### src/rtl/myfunc_pkg.sv
// Shared types and constants for the myfunc stimulus/capture sweeper.
// Imported by the sweeper top and its dwell timer.
package myfunc_pkg;

  localparam int CODE_W    = 4;
  localparam int NUM_CODES = 16;
  localparam int GAP_AFTER = 7;

  typedef enum logic [1:0] {
    ST_IDLE,
    ST_DRIVE,
    ST_GAP,
    ST_DONE
  } sweep_state_e;

  function automatic int cnt_width(input int n);
    return (n <= 2) ? 1 : $clog2(n);
  endfunction

endpackage

### src/rtl/sweep_dwell_timer.sv
// Loadable down-counter; tc is high while the count sits at zero.
// Serves both the per-code dwell and the mid-sweep idle gap.
module sweep_dwell_timer
  import myfunc_pkg::*;
#(
  parameter int W = 2
) (
  input  logic         clk,
  input  logic         rst_n,
  input  logic         load,
  input  logic [W-1:0] load_val,
  output logic         tc
);

  logic [W-1:0] cnt_q;
  logic [W-1:0] cnt_d;

  always_comb begin
    cnt_d = cnt_q;
    if (load) begin
      cnt_d = load_val;
    end else if (cnt_q != '0) begin
      cnt_d = cnt_q - 1'b1;
    end
  end

  always_ff @(posedge clk or negedge rst_n) begin
    if (!rst_n) begin
      cnt_q <= '0;
    end else begin
      cnt_q <= cnt_d;
    end
  end

  assign tc = (cnt_q == '0);

endmodule

### src/rtl/myfunc_sweeper.sv
// Walks myfunc through all 16 input codes, captures its truth table
// and compares it against a golden value.
module myfunc_sweeper
  import myfunc_pkg::*;
#(
  parameter int          DWELL    = 4,
  parameter int          GAP      = 2,
  parameter logic [15:0] EXPECTED = 16'h0000
) (
  input  logic              clk,
  input  logic              rst_n,
  input  logic              start,
  output logic [CODE_W-1:0] abcd,
  input  logic              f_in,
  output logic              busy,
  output logic              done,
  output logic [15:0]       tt,
  output logic              mismatch,
  output logic [CODE_W-1:0] first_bad
);

  localparam int MAXI  = (DWELL > GAP) ? DWELL : GAP;
  localparam int CNT_W = cnt_width(MAXI);
  localparam int GAP_M1 = (GAP > 0) ? GAP - 1 : 0;

  localparam logic [CNT_W-1:0]  DW_LD     = CNT_W'(DWELL - 1);
  localparam logic [CNT_W-1:0]  GP_LD     = CNT_W'(GAP_M1);
  localparam logic [CODE_W-1:0] CODE_GAP  = CODE_W'(GAP_AFTER);
  localparam logic [CODE_W-1:0] CODE_LAST = CODE_W'(NUM_CODES - 1);

  sweep_state_e      state_q, state_d;
  logic [CODE_W-1:0] abcd_q, abcd_d;
  logic [15:0]       tt_q, tt_d;
  logic              mis_q, mis_d;
  logic [CODE_W-1:0] fb_q, fb_d;
  logic              busy_q, busy_d;
  logic              done_q, done_d;

  logic              ld;
  logic [CNT_W-1:0]  ld_val;
  logic              tc;

  sweep_dwell_timer #(
    .W(CNT_W)
  ) u_timer (
    .clk     (clk),
    .rst_n   (rst_n),
    .load    (ld),
    .load_val(ld_val),
    .tc      (tc)
  );

  always_comb begin
    state_d = state_q;
    abcd_d  = abcd_q;
    tt_d    = tt_q;
    mis_d   = mis_q;
    fb_d    = fb_q;
    ld      = 1'b0;
    ld_val  = DW_LD;
    unique case (state_q)
      ST_IDLE: begin
        if (start) begin
          state_d = ST_DRIVE;
          abcd_d  = '0;
          ld      = 1'b1;
          tt_d    = '0;
          mis_d   = 1'b0;
          fb_d    = '0;
        end
      end
      ST_DRIVE: begin
        if (tc) begin
          tt_d[abcd_q] = f_in;
          // Only the lowest failing code is latched.
          if (f_in != EXPECTED[abcd_q] && !mis_q) begin
            mis_d = 1'b1;
            fb_d  = abcd_q;
          end
          if (abcd_q == CODE_GAP && GAP > 0) begin
            state_d = ST_GAP;
            ld      = 1'b1;
            ld_val  = GP_LD;
          end else if (abcd_q == CODE_LAST) begin
            state_d = ST_DONE;
          end else begin
            abcd_d = abcd_q + 1'b1;
            ld     = 1'b1;
          end
        end
      end
      ST_GAP: begin
        if (tc) begin
          state_d = ST_DRIVE;
          abcd_d  = CODE_GAP + 1'b1;
          ld      = 1'b1;
        end
      end
      ST_DONE: begin
        state_d = ST_IDLE;
        abcd_d  = '0;
      end
      default: state_d = ST_IDLE;
    endcase
    busy_d = (state_d == ST_DRIVE) || (state_d == ST_GAP);
    done_d = (state_d == ST_DONE);
  end

  always_ff @(posedge clk or negedge rst_n) begin
    if (!rst_n) begin
      state_q <= ST_IDLE;
      abcd_q  <= '0;
      tt_q    <= '0;
      mis_q   <= 1'b0;
      fb_q    <= '0;
      busy_q  <= 1'b0;
      done_q  <= 1'b0;
    end else begin
      state_q <= state_d;
      abcd_q  <= abcd_d;
      tt_q    <= tt_d;
      mis_q   <= mis_d;
      fb_q    <= fb_d;
      busy_q  <= busy_d;
      done_q  <= done_d;
    end
  end

  assign abcd      = abcd_q;
  assign busy      = busy_q;
  assign done      = done_q;
  assign tt        = tt_q;
  assign mismatch  = mis_q;
  assign first_bad = fb_q;

endmodule

### config.mk
export PLATFORM = asap7
export DESIGN_NAME = myfunc_sweeper
export DESIGN_NICKNAME = d
export VERILOG_FILES = /design/src/rtl/myfunc_pkg.sv /design/src/rtl/sweep_dwell_timer.sv /design/src/rtl/myfunc_sweeper.sv
export SDC_FILE = /design/constraint.sdc
export NUM_CORES = 1
export LEC_CHECK = 0
export BUFFER_PORTS_ARGS = -buffer_cell BUFx2_ASAP7_75t_R
export CAP_MARGIN = 10
export CORE_UTILIZATION = 50
export CORNER = BC
export DETAILED_ROUTE_END_ITERATION = 8
export GPL_TIMING_DRIVEN = 0
export MAX_ROUTING_LAYER = M5
export PLACE_DENSITY = 0.73
export SKIP_LAST_GASP = 1
export SLEW_MARGIN = 10
export SYNTH_ARGS = -nofsm -noshare
export SYNTH_HDL_FRONTEND = slang
export SYNTH_SLANG_ARGS = --single-unit
### constraint.sdc
# times in ps, capacitances in fF
create_clock -name clk -period 430 [get_ports clk]
set_input_delay 21.5 -clock clk [delete_from_list [all_inputs] [get_ports clk]]
set_output_delay 21.5 -clock clk [all_outputs]
set_load 1 [all_outputs]
Word-level counts from Yosys, hierarchy flattened
Memory sizes are Yosys's and may differ from the RTL's.
Cells that the tools add are included.
Word-level totals
  memories: 1
  word-level logic and storage cells: 77
  input bits: 4
  memory bits (read-only): 16
  flip-flop bits (word level): 31
Memory list
  (no name shown): words 16, bits a word 1, read ports 1, clocked after Yosys merged registers in 0, wr ports 0, line myfunc_sweeper.sv:76  | if (f_in != EXPECTED[abcd_q] && !mis_q) begin
Operators by class
  magnitude comparators: 2
  equal/unequal tests: 15
  multiplexer cells: 37
  add/sub/neg operators: 2
  reduce and logical (&&, ||, !) cells: 12
Operators with widths (count)
  $mux W16: 2
  $pmux W16 S2: 1
  $mux W4: 7
  $mux W2: 10
  $bwmux W16: 1
  $pmux W4 S4: 1
  $ne A2 B2 Y1 const B: 6
  $mux W1: 10
  $eq A2 B2 Y1 const B: 4
  $pmux W2 S4: 1
  $pmux W4 S2: 1
  $reduce_bool A2 Y1: 3
  $lt A4 B5 Y1 const B: 1
  $reduce_and A5 Y1: 1
  $add A4 B1 Y4 const B: 1
  $demux W1 S4: 1
  $eq A2 B1 Y1 const B: 2
  $eq A4 B3 Y1 const B: 1
  $eq A4 B4 Y1 const B: 1
  $ge A4 B1 Y1 const B: 1
  $logic_not A2 Y1: 2
  $reduce_and A4 Y1: 1
  $pmux W1 S3: 1
  $reduce_and A3 Y1: 1
  other kinds (6): 7

Longest topological paths before layout
Gate-level depths: netlist (run 1).
  word-level depth: 7
  depth in mapped cells: 7
  gate-level depth less buffers: 4

By module
A second synthesis (run 1) with hierarchy kept.
Unflattened totals
  cell total of the unflattened synthesis: 183
  area total of the unflattened synthesis: 26.142 um^2
By module, submodules not included
  myfunc_sweeper: area an instance 24.524 um^2, times used 1, cells each 173
  sweep_dwell_timer: area an instance 1.618 um^2, times used 1, cells each 10

Worst setup path before layout (run 1)
Ideal clock, no wire load.
  kind: register -> register
  from: register u_timer.cnt_q[1]
  to: register tt_q[10] (netlist: tt[10])
  buffers on the path: 1
  required time: 414.5 ps
  clock period less this slack: 175.4 ps
  setup slack: 254.6 ps
  arrival time: 159.9 ps
  cell stages (with the launch flop): 6
  cells stage by stage: DFFASRHQNx1 -> AND2x4 -> AO21x1 -> BUFx6f -> OA211x2 -> OAI22x1
On the way
  cells in the longest elaborated chain, start to end: 3
RTL lines
  start, declared: line sweep_dwell_timer.sv:15  | logic [W-1:0] cnt_q;
  start signal, assigned: line sweep_dwell_timer.sv:31  | cnt_q <= cnt_d;
  $logic_not A2 Y1: line sweep_dwell_timer.sv:35  | assign tc = (cnt_q == '0);
  $ne A2 B2 Y1 (no source line)
  $reduce_and A3 Y1 (no source line)
  end signal, assigned: line myfunc_sweeper.sv:121  | tt_q <= tt_d;
  end, declared: line myfunc_sweeper.sv:33  | logic [15:0] tt_q, tt_d;
Every way passes these cells.
A chain may end at the register's enable or synchronous reset.

Worst setup path after layout (run 1)
  from: register u_timer.cnt_q[1]
  to: register tt_q[14] (netlist: tt[14])
Same word-level chain as after synthesis.

==> results of run 1 <==
## flip-flops by register name (all words and copies together) (netlist names)
name,cells
busy,1
first_bad,4
u_timer.cnt_q,2
done,1
state_q,2
abcd,4
tt,16
mismatch,1
## cells in the final DEF (no fill, tap or decap)
master / instances
AND2x2: 7
AND2x4: 1
AND3x1: 9
AND4x1: 9
AO21x1: 9
AO221x1: 1
AO31x2: 1
AO32x1: 1
AOI21x1: 1
AOI22x1: 1
BUFx12: 3
BUFx2: 44
BUFx3: 2
BUFx4f: 1
BUFx6f: 4
DFFASRHQNx1: 31
INVx1: 30
INVx2: 3
NAND2x1: 7
NAND2x2: 1
NOR2x1: 6
OA211x2: 18
OA21x2: 1
OAI21x1: 5
OAI22x1: 18
OR2x2: 3
OR2x4: 2
OR3x2: 2
OR4x1: 2
OR4x2: 2
TIEHIx1: 31
## worst max-delay path by stage
stage	from	cells past startpoint	slack [ps]	end
6_report	u_timer.cnt_q[1]	5	237	tt[14]
5_1_grt	u_timer.cnt_q[1]	5	234	tt[15]
4_1_cts	u_timer.cnt_q[1]	5	239	tt[14]
3_5_place_dp	u_timer.cnt_q[1]	5	243	tt[7]
3_3_place_gp	u_timer.cnt_q[1]	5	243	tt[15]
2_1_floorplan	u_timer.cnt_q[1]	5	255	tt[10]
## Yosys cell counts, types with 4 or more instances
cell         instances
AND2x2               7
AND3x1               9
AND4x1               9
AO21x1               9
BUFx2                8
BUFx6f               4
DFFASRHQNx1         31
INVx1               30
NAND2x1              7
NOR2x1               6
OA211x2             18
OAI21x1              5
OAI22x1             18
## logic make-up (layout without fill, tap and decap cells)
logic type / after synthesis / count (layout) / synth area share
AO/OA/AOI/OAI: 56 / 56 / 0.262
buffers and inverters: 48 / 87 / 0.111
flip-flops: 31 / 31 / 0.442
other: 1 / 31 / 0.00165
AND/OR/NAND/NOR: 51 / 51 / 0.184
## power by group through the flow
stage / combinational (mW) / sequential (mW) / clock [mW]
3_5_place_dp: 0.293 / 0.178 / 0
3_3_place_gp: 0.292 / 0.177 / 0
5_1_grt: 0.307 / 0.177 / 0.105
2_1_floorplan: 0.233 / 0.174 / 0
6_report: 0.294 / 0.174 / 0.100
4_1_cts: 0.294 / 0.174 / 0.102
## area by class of cell
type                       instances  area share
clock buffer                       8      0.0325
inverter                          33      0.0454
sequential                        31       0.359
tie                               31      0.0414
buffer                            15      0.0445
multi-input combinational        107       0.362
timing repair buffer              31      0.0690
tap                               52      0.0463
## through the flow
stage / std cells / utilization / hold slack, ps / instance area, um^2
floorplan: 217 / - / 4.60 / 27.9
global placement: 299 / 0.622 / 38.0 / 31.6
detailed placement: 299 / 0.622 / 38.2 / 31.6
CTS: 308 / 0.644 / 9.08 / 32.7
global route: 308 / 0.644 / 8.10 / 32.7
finish: 308 / 0.644 / 6.47 / 32.7
## worst max-delay path, delay by kind of cell, from the launching register on
kind            cells  cell delay [ps]
flops               1               63
simple gates        1               26
compound gates      3               65
buf+inv             1               22
## metal layers
layer	vias up	routed length [um]
M6	0	0
M4	27	46
M1	751	-
M7	-	0
M3	128	251
M2	1017	183
M5	0	15
==> summary.txt, run 1 <==
Clock tree
  – Clock sinks: 31
  – Clk pin slew, worst setup/hold paths: 21 ps
  – Clock tree from TritonCTS: done
  – Resize count post-CTS: 0
  – H-tree Lvls: 2
  – CTS root buffer: BUFx2
  – Max clock buf depth: 2
  – Post-cts hold buffer count: 1
  – Postcts setup bufs: 0
  – TritonCTS Buffers: 5
  – Worst-skew pair later-pin latency: 37 ps

Synthesis
  – Top_reg_cell synth: DFFASRHQNx1
  – Area leader, netlist: DFFASRHQNx1
  – Mean Syn Cell Area: 0.142 um^2
  – Ys async rst share: 1.00
  – Synth top area share: 0.442
  – Post-synthesis cell type count: 30
  – Top cells by area, synth: DFFASRHQNx1 (44%), OAI22x1 (9.9%), OA211x2 (7.9%)
  – Synth Register Bits: 31
  – Syn Std Cell Area: 26.6 um^2
  – Post-Syn Instances: 187
  – Ys Warns: 1
  – Sequential share of the synthesized area: 0.442

Timing
  – Hold Fails Final Rpt: 0
  – Tmin final: 193 ps
  – Final setup violation count: 0
  – Final period utilization: 0.449
  – Worst slew pin tran: roughly 100 ps
  – Slew headroom: 0.684
  – RSZ-0062 raised after global routing: no
  – Worst Setup Slack, final: about 240 ps
  – Slew Viols, Final: 0
  – Fin Clk Skew: slightly below 3 ps
  – FMAX: 5180 MHz
  – Final setup TNS: 0 ps

GRT
  – Grt M3 use: 0.155
  – Grt ovf: 0
  – Number of global-route vias before repair: 1741
  – Top Usage Layer GRT: M2
  – M4 Resource Use GR: 0.0202
  – Gr usage total: 0.0971
  – First-pass GRT wire length: 828 um
  – M2 Usage GRT: 0.165
  – Largest net degree at the start of global routing: 32

Power and ir drop
  – Peak supply drop: 3.04 mV
  – Static Leak: 16.4 nW
  – Internal Power: about 340 uW
  – Total power: 568 uW
  – Pwr Density: 17400 nW/um^2
  – Sw Share: 0.397
  – NetSw: 226 uW
  – Sequential power share: 0.306
  – Logic pwr share: 0.517
  – Clock network power share: 0.177

Final layout
  – Filler cells: 302
  – Share of layout cells above drive strength 1: 0.371
  – Layout area overhead: 23.2%
  – FF+latch area: ~12 um^2
  – Fin nets: 259
  – Area occupied by multi-input gates: 11.8 um^2
  – Ant. Diodes: 0

Flow run
  – Max-cap violations: 0

Outcome
  – Status: complete, no violations

Critical path
  – Worst reg-to-reg setup slack: ~240 ps
  – Crit Reg-Reg Startpoint: u_timer.cnt_q[1]
  – CP max stage cell: DFFASRHQNx1
  – FF-to-FF End: tt[14]
  – CP cell instances: AND2x4, AO21x1, BUFx6f, OA211x2, OAI22x1
  – Critical path capture point type: flip-flop
  – Worst path arrival time: 216 ps
  – CP Class: reg2reg
  – Crit-path max cell delay: 63 ps
  – CP required: 453 ps
  – Top fanout value on the critical path: 10
  – Critical path launch point type: flip-flop
  – Register-to-Register Path Depth: 5

Detailed routing
  – DR vias: 1923
  – Post-DRT Antenna Nets: 0
  – DRC: 0
  – Routed len/inst: 1.61 um
  – DR pass1 iterations: 4
  – Routed vias/inst: 6.24
  – Routed WL: 496 um
  – DRT iter0 DRCs: 27

Place
  – Detail Placement HPWL: 367 um
  – Input/output buffers: 30
  – Dpl ws: 243 ps
  – Placer Congestion: approximately 0.54

Floorplan
  – IO Count: 31
  – Core box area: 50.8 um^2
  – Initial Util: 0.523
  – Die footprint: 86.3 um^2
  – Row count: 26
  – Overall die width: about 9.3 um
  – DIE HEIGHT: 9.29 um

Min path
  – Hold Crit Class: in2async
Power figures use the tool's default switching activity.
==> run 2: changes to the inputs <==
clock period = 190 ps   (was 430 ps; I/O delays follow)
==> run 2 against run 1 <==
Compared with the run above: via count grew 1.0%; highest routed layer unchanged; register-to-register slack lost 230 ps; critical path type unchanged; sequential share of layout area shrank 0.52 points; critical endpoint is now tt[6].
==> summary.txt, run 2 (synthesis results as in run 1) <==
Power and ir drop
  – Clock network power share: 0.175 (-0.002)
  – Internal Power: 783 uW (+130%)
  – NetSw: 512 uW (+130%)
  – Sw Share: 0.395 (-0.00180)
  – Logic pwr share: 0.524 (+0.007)
  – Static Leak: 16.9 nW (+3.1%)
  – Total power: 1.29 mW (+130%)
  – Pwr Density: 39000 nW/um^2 (+120%)
  – Sequential power share: 0.301 (-0.005)
  – Peak supply drop: 6.89 mV (+130%)

Place
  – Input/output buffers: 30 (unchanged)
  – Detail Placement HPWL: 367 um (unchanged)
  – # placed instances: 299 (unchanged)
  – Cell Area, Placed: 31.6 um^2 (unchanged)
  – Placer Congestion: 0.540 (unchanged)

Clock tree
  – CTS root buffer: BUFx2
  – TritonCTS Buffers: 5 (unchanged)
  – Clk pin slew, worst setup/hold paths: 22 ps (about the same)
  – Max clock buf depth: 2 (unchanged)
  – Clock sinks: 31 (unchanged)
  – Resize count post-CTS: 0 (unchanged)
  – H-tree Lvls: 2 (unchanged)
  – Worst-skew pair later-pin latency: 37 ps (about the same)
  – Clock tree from TritonCTS: done

Floorplan
  – Row count: 26 (unchanged)
  – IO Count: 31 (unchanged)
  – DIE HEIGHT: 9.29 um (unchanged)
  – Die footprint: 86.3 um^2 (unchanged)
  – Core box area: 50.8 um^2 (unchanged)
  – Overall die width: 9.29 um (unchanged)
  – Initial Util: 0.523 (unchanged)

Detailed routing
  – DR pass1 iterations: 4 (unchanged)
  – Routed len/inst: 1.61 um (-0.13%)
  – DRC: 0 (unchanged)
  – DRT iter0 DRCs: 32 (+19%)
  – Routed WL: 505 um (+1.8%)
  – DR vias: 1943 (+1.0%)
  – Routed vias/inst: 6.19 (-0.89%)
  – Post-DRT Antenna Nets: 0 (unchanged)

Flow run
  – Max-cap violations: 0 (unchanged)

Critical path
  – CP Class: reg2reg
  – Worst reg-to-reg setup slack: 6 ps (-231 ps)
  – Crit-path max cell delay: 45 ps (-18 ps)
  – Worst path arrival time: 207 ps (-8 ps)
  – FF-to-FF End: tt[6]
  – CP max stage cell: DFFASRHQNx1
  – Top fanout value on the critical path: 10 (unchanged)
  – WP buf/inv: 2 (+1)
  – Crit Reg-Reg Startpoint: u_timer.cnt_q[0]
  – CP cell instances: BUFx6f, AND2x4, AO21x1, BUFx6f, OA211x2, OAI22x1
  – CP required: 213 ps (-240 ps)
  – Register-to-Register Path Depth: 6 (+1)
  – Most common cell on crit path: BUFx6f
  – CP top delay family: compound AO/OA/AOI/OAI gates
  – Critical path capture point type: flip-flop
  – Critical path launch point type: flip-flop

GRT
  – Gr usage total: 0.0983 (+0.00120)
  – Grt ovf: 0 (unchanged)
  – First-pass GRT wire length: 837 um (+1.1%)
  – Largest net degree at the start of global routing: 23 (-28%)
  – Number of global-route vias before repair: 1767 (+1.5%)

Timing
  – Worst slew pin tran: 72.2 ps (-28.8 ps)
  – Slew headroom: 0.774 (+0.0901)
  – Fin Clk Skew: 2.74 ps (-0.193 ps)
  – Hold_ws: 2.29 ps (-4.18 ps)
  – Hold Fails Final Rpt: 0 (unchanged)
  – FMAX: 5420 MHz (+4.7%)
  – Tmin final: 184 ps (-8.70 ps)
  – Slew Viols, Final: 0 (unchanged)
  – Final period utilization: 0.970 (+0.521)
  – Final setup TNS: 0 ps (unchanged)
  – Final setup violation count: 0 (unchanged)
  – RSZ-0062 raised after global routing: no

Outcome
  – Status: complete, no violations

Final layout
  – Layout area overhead: 25.0%
  – Ant. Diodes: 0 (unchanged)
  – Most common cell after layout, fill and taps aside: BUFx2
  – Fin nets: 265 (+2.3%)
  – Area occupied by multi-input gates: 11.8 um^2 (unchanged)
  – Design area: 33.2 um^2 (+1.5%)
  – Final non-filler cell total: 314 (+1.9%)
  – Filler cells: 300 (-0.66%)
  – Number of flip-flops in the largest register: 16 (unchanged)
  – Most frequent cells in the layout: BUFx2 (47), DFFASRHQNx1 (31), TIEHIx1 (31)
  – FF+latch area: 11.8 um^2 (unchanged)
  – Share of layout cells above drive strength 1: 0.385 (+0.0144)

Min path
  – Min-Delay Endpoint: busy
  – Hold Path Cell Cnt: 3
  – Hold_sp: start
  – Hold Crit Class: in2reg
[run 2: cell count changes in the layout (fill, tap and decap cells not counted), sizes merged]
cell and delta:
BUF +6
[run 2: worst max path at each step]
stage	slack, ps	cells past startpoint	to	startpoint
2_1_floorplan	15	5	tt[10]	u_timer.cnt_q[1]
3_3_place_gp	3	5	tt[15]	u_timer.cnt_q[1]
3_5_place_dp	3	5	tt[7]	u_timer.cnt_q[1]
4_1_cts	3	5	tt[13]	state_q[1]
5_1_grt	2	6	tt[15]	u_timer.cnt_q[0]
6_report	6	6	tt[6]	u_timer.cnt_q[0]
[run 2: what timing repair did]
item                                    CTS  global route
hold buffers                              4             0
cloned                                    0             0
setup buffers                             1             2
endpoints found under the hold margin    31             0
endpoints found under the setup margin    6             8
[run 2: layout make-up]
type,count,share of cell area
clock buffer,8,0.0320
inverter,33,0.0448
sequential,31,0.354
timing repair buffer,37,0.0825
buffer,15,0.0439
tap,52,0.0457
multi-input combinational,107,0.356
tie,31,0.0408
[run 2: per-stage QoR]
| stage | utilization | worst slack, ps |
|---|---|---|
| 2_1_floorplan | - | 14.6 |
| 3_3_place_gp | 0.622 | 3.19 |
| 3_5_place_dp | 0.622 | 2.64 |
| 4_1_cts | 0.650 | 2.55 |
| 5_1_grt | 0.654 | 1.54 |
| 6_report | 0.654 | 5.67 |
[run 2: worst reg2reg max path, stage by stage (launching register included)]
cell         delay (ps)
DFFASRHQNx1          45
BUFx6f               19
AND2x4               19
AO21x1               28
BUFx6f               22
OA211x2              28
OAI22x1              10
[run 2: power groups by stage]
stage          Sequential [mW]  Clock (mW)  Combinational, mW
2_1_floorplan            0.395           0              0.527
3_3_place_gp             0.401           0              0.661
3_5_place_dp             0.402           0              0.664
4_1_cts                  0.391       0.230              0.677
5_1_grt                  0.395       0.236              0.710
6_report                 0.389       0.227              0.678
[run 2: routing by layer]
layer / wire length (um) / track usage
M4: 41 / 0.0202
M7: 0 / -
M5: 13 / 0.0215
M3: 255 / 0.157
M2: 195 / 0.168
M6: 0 / -
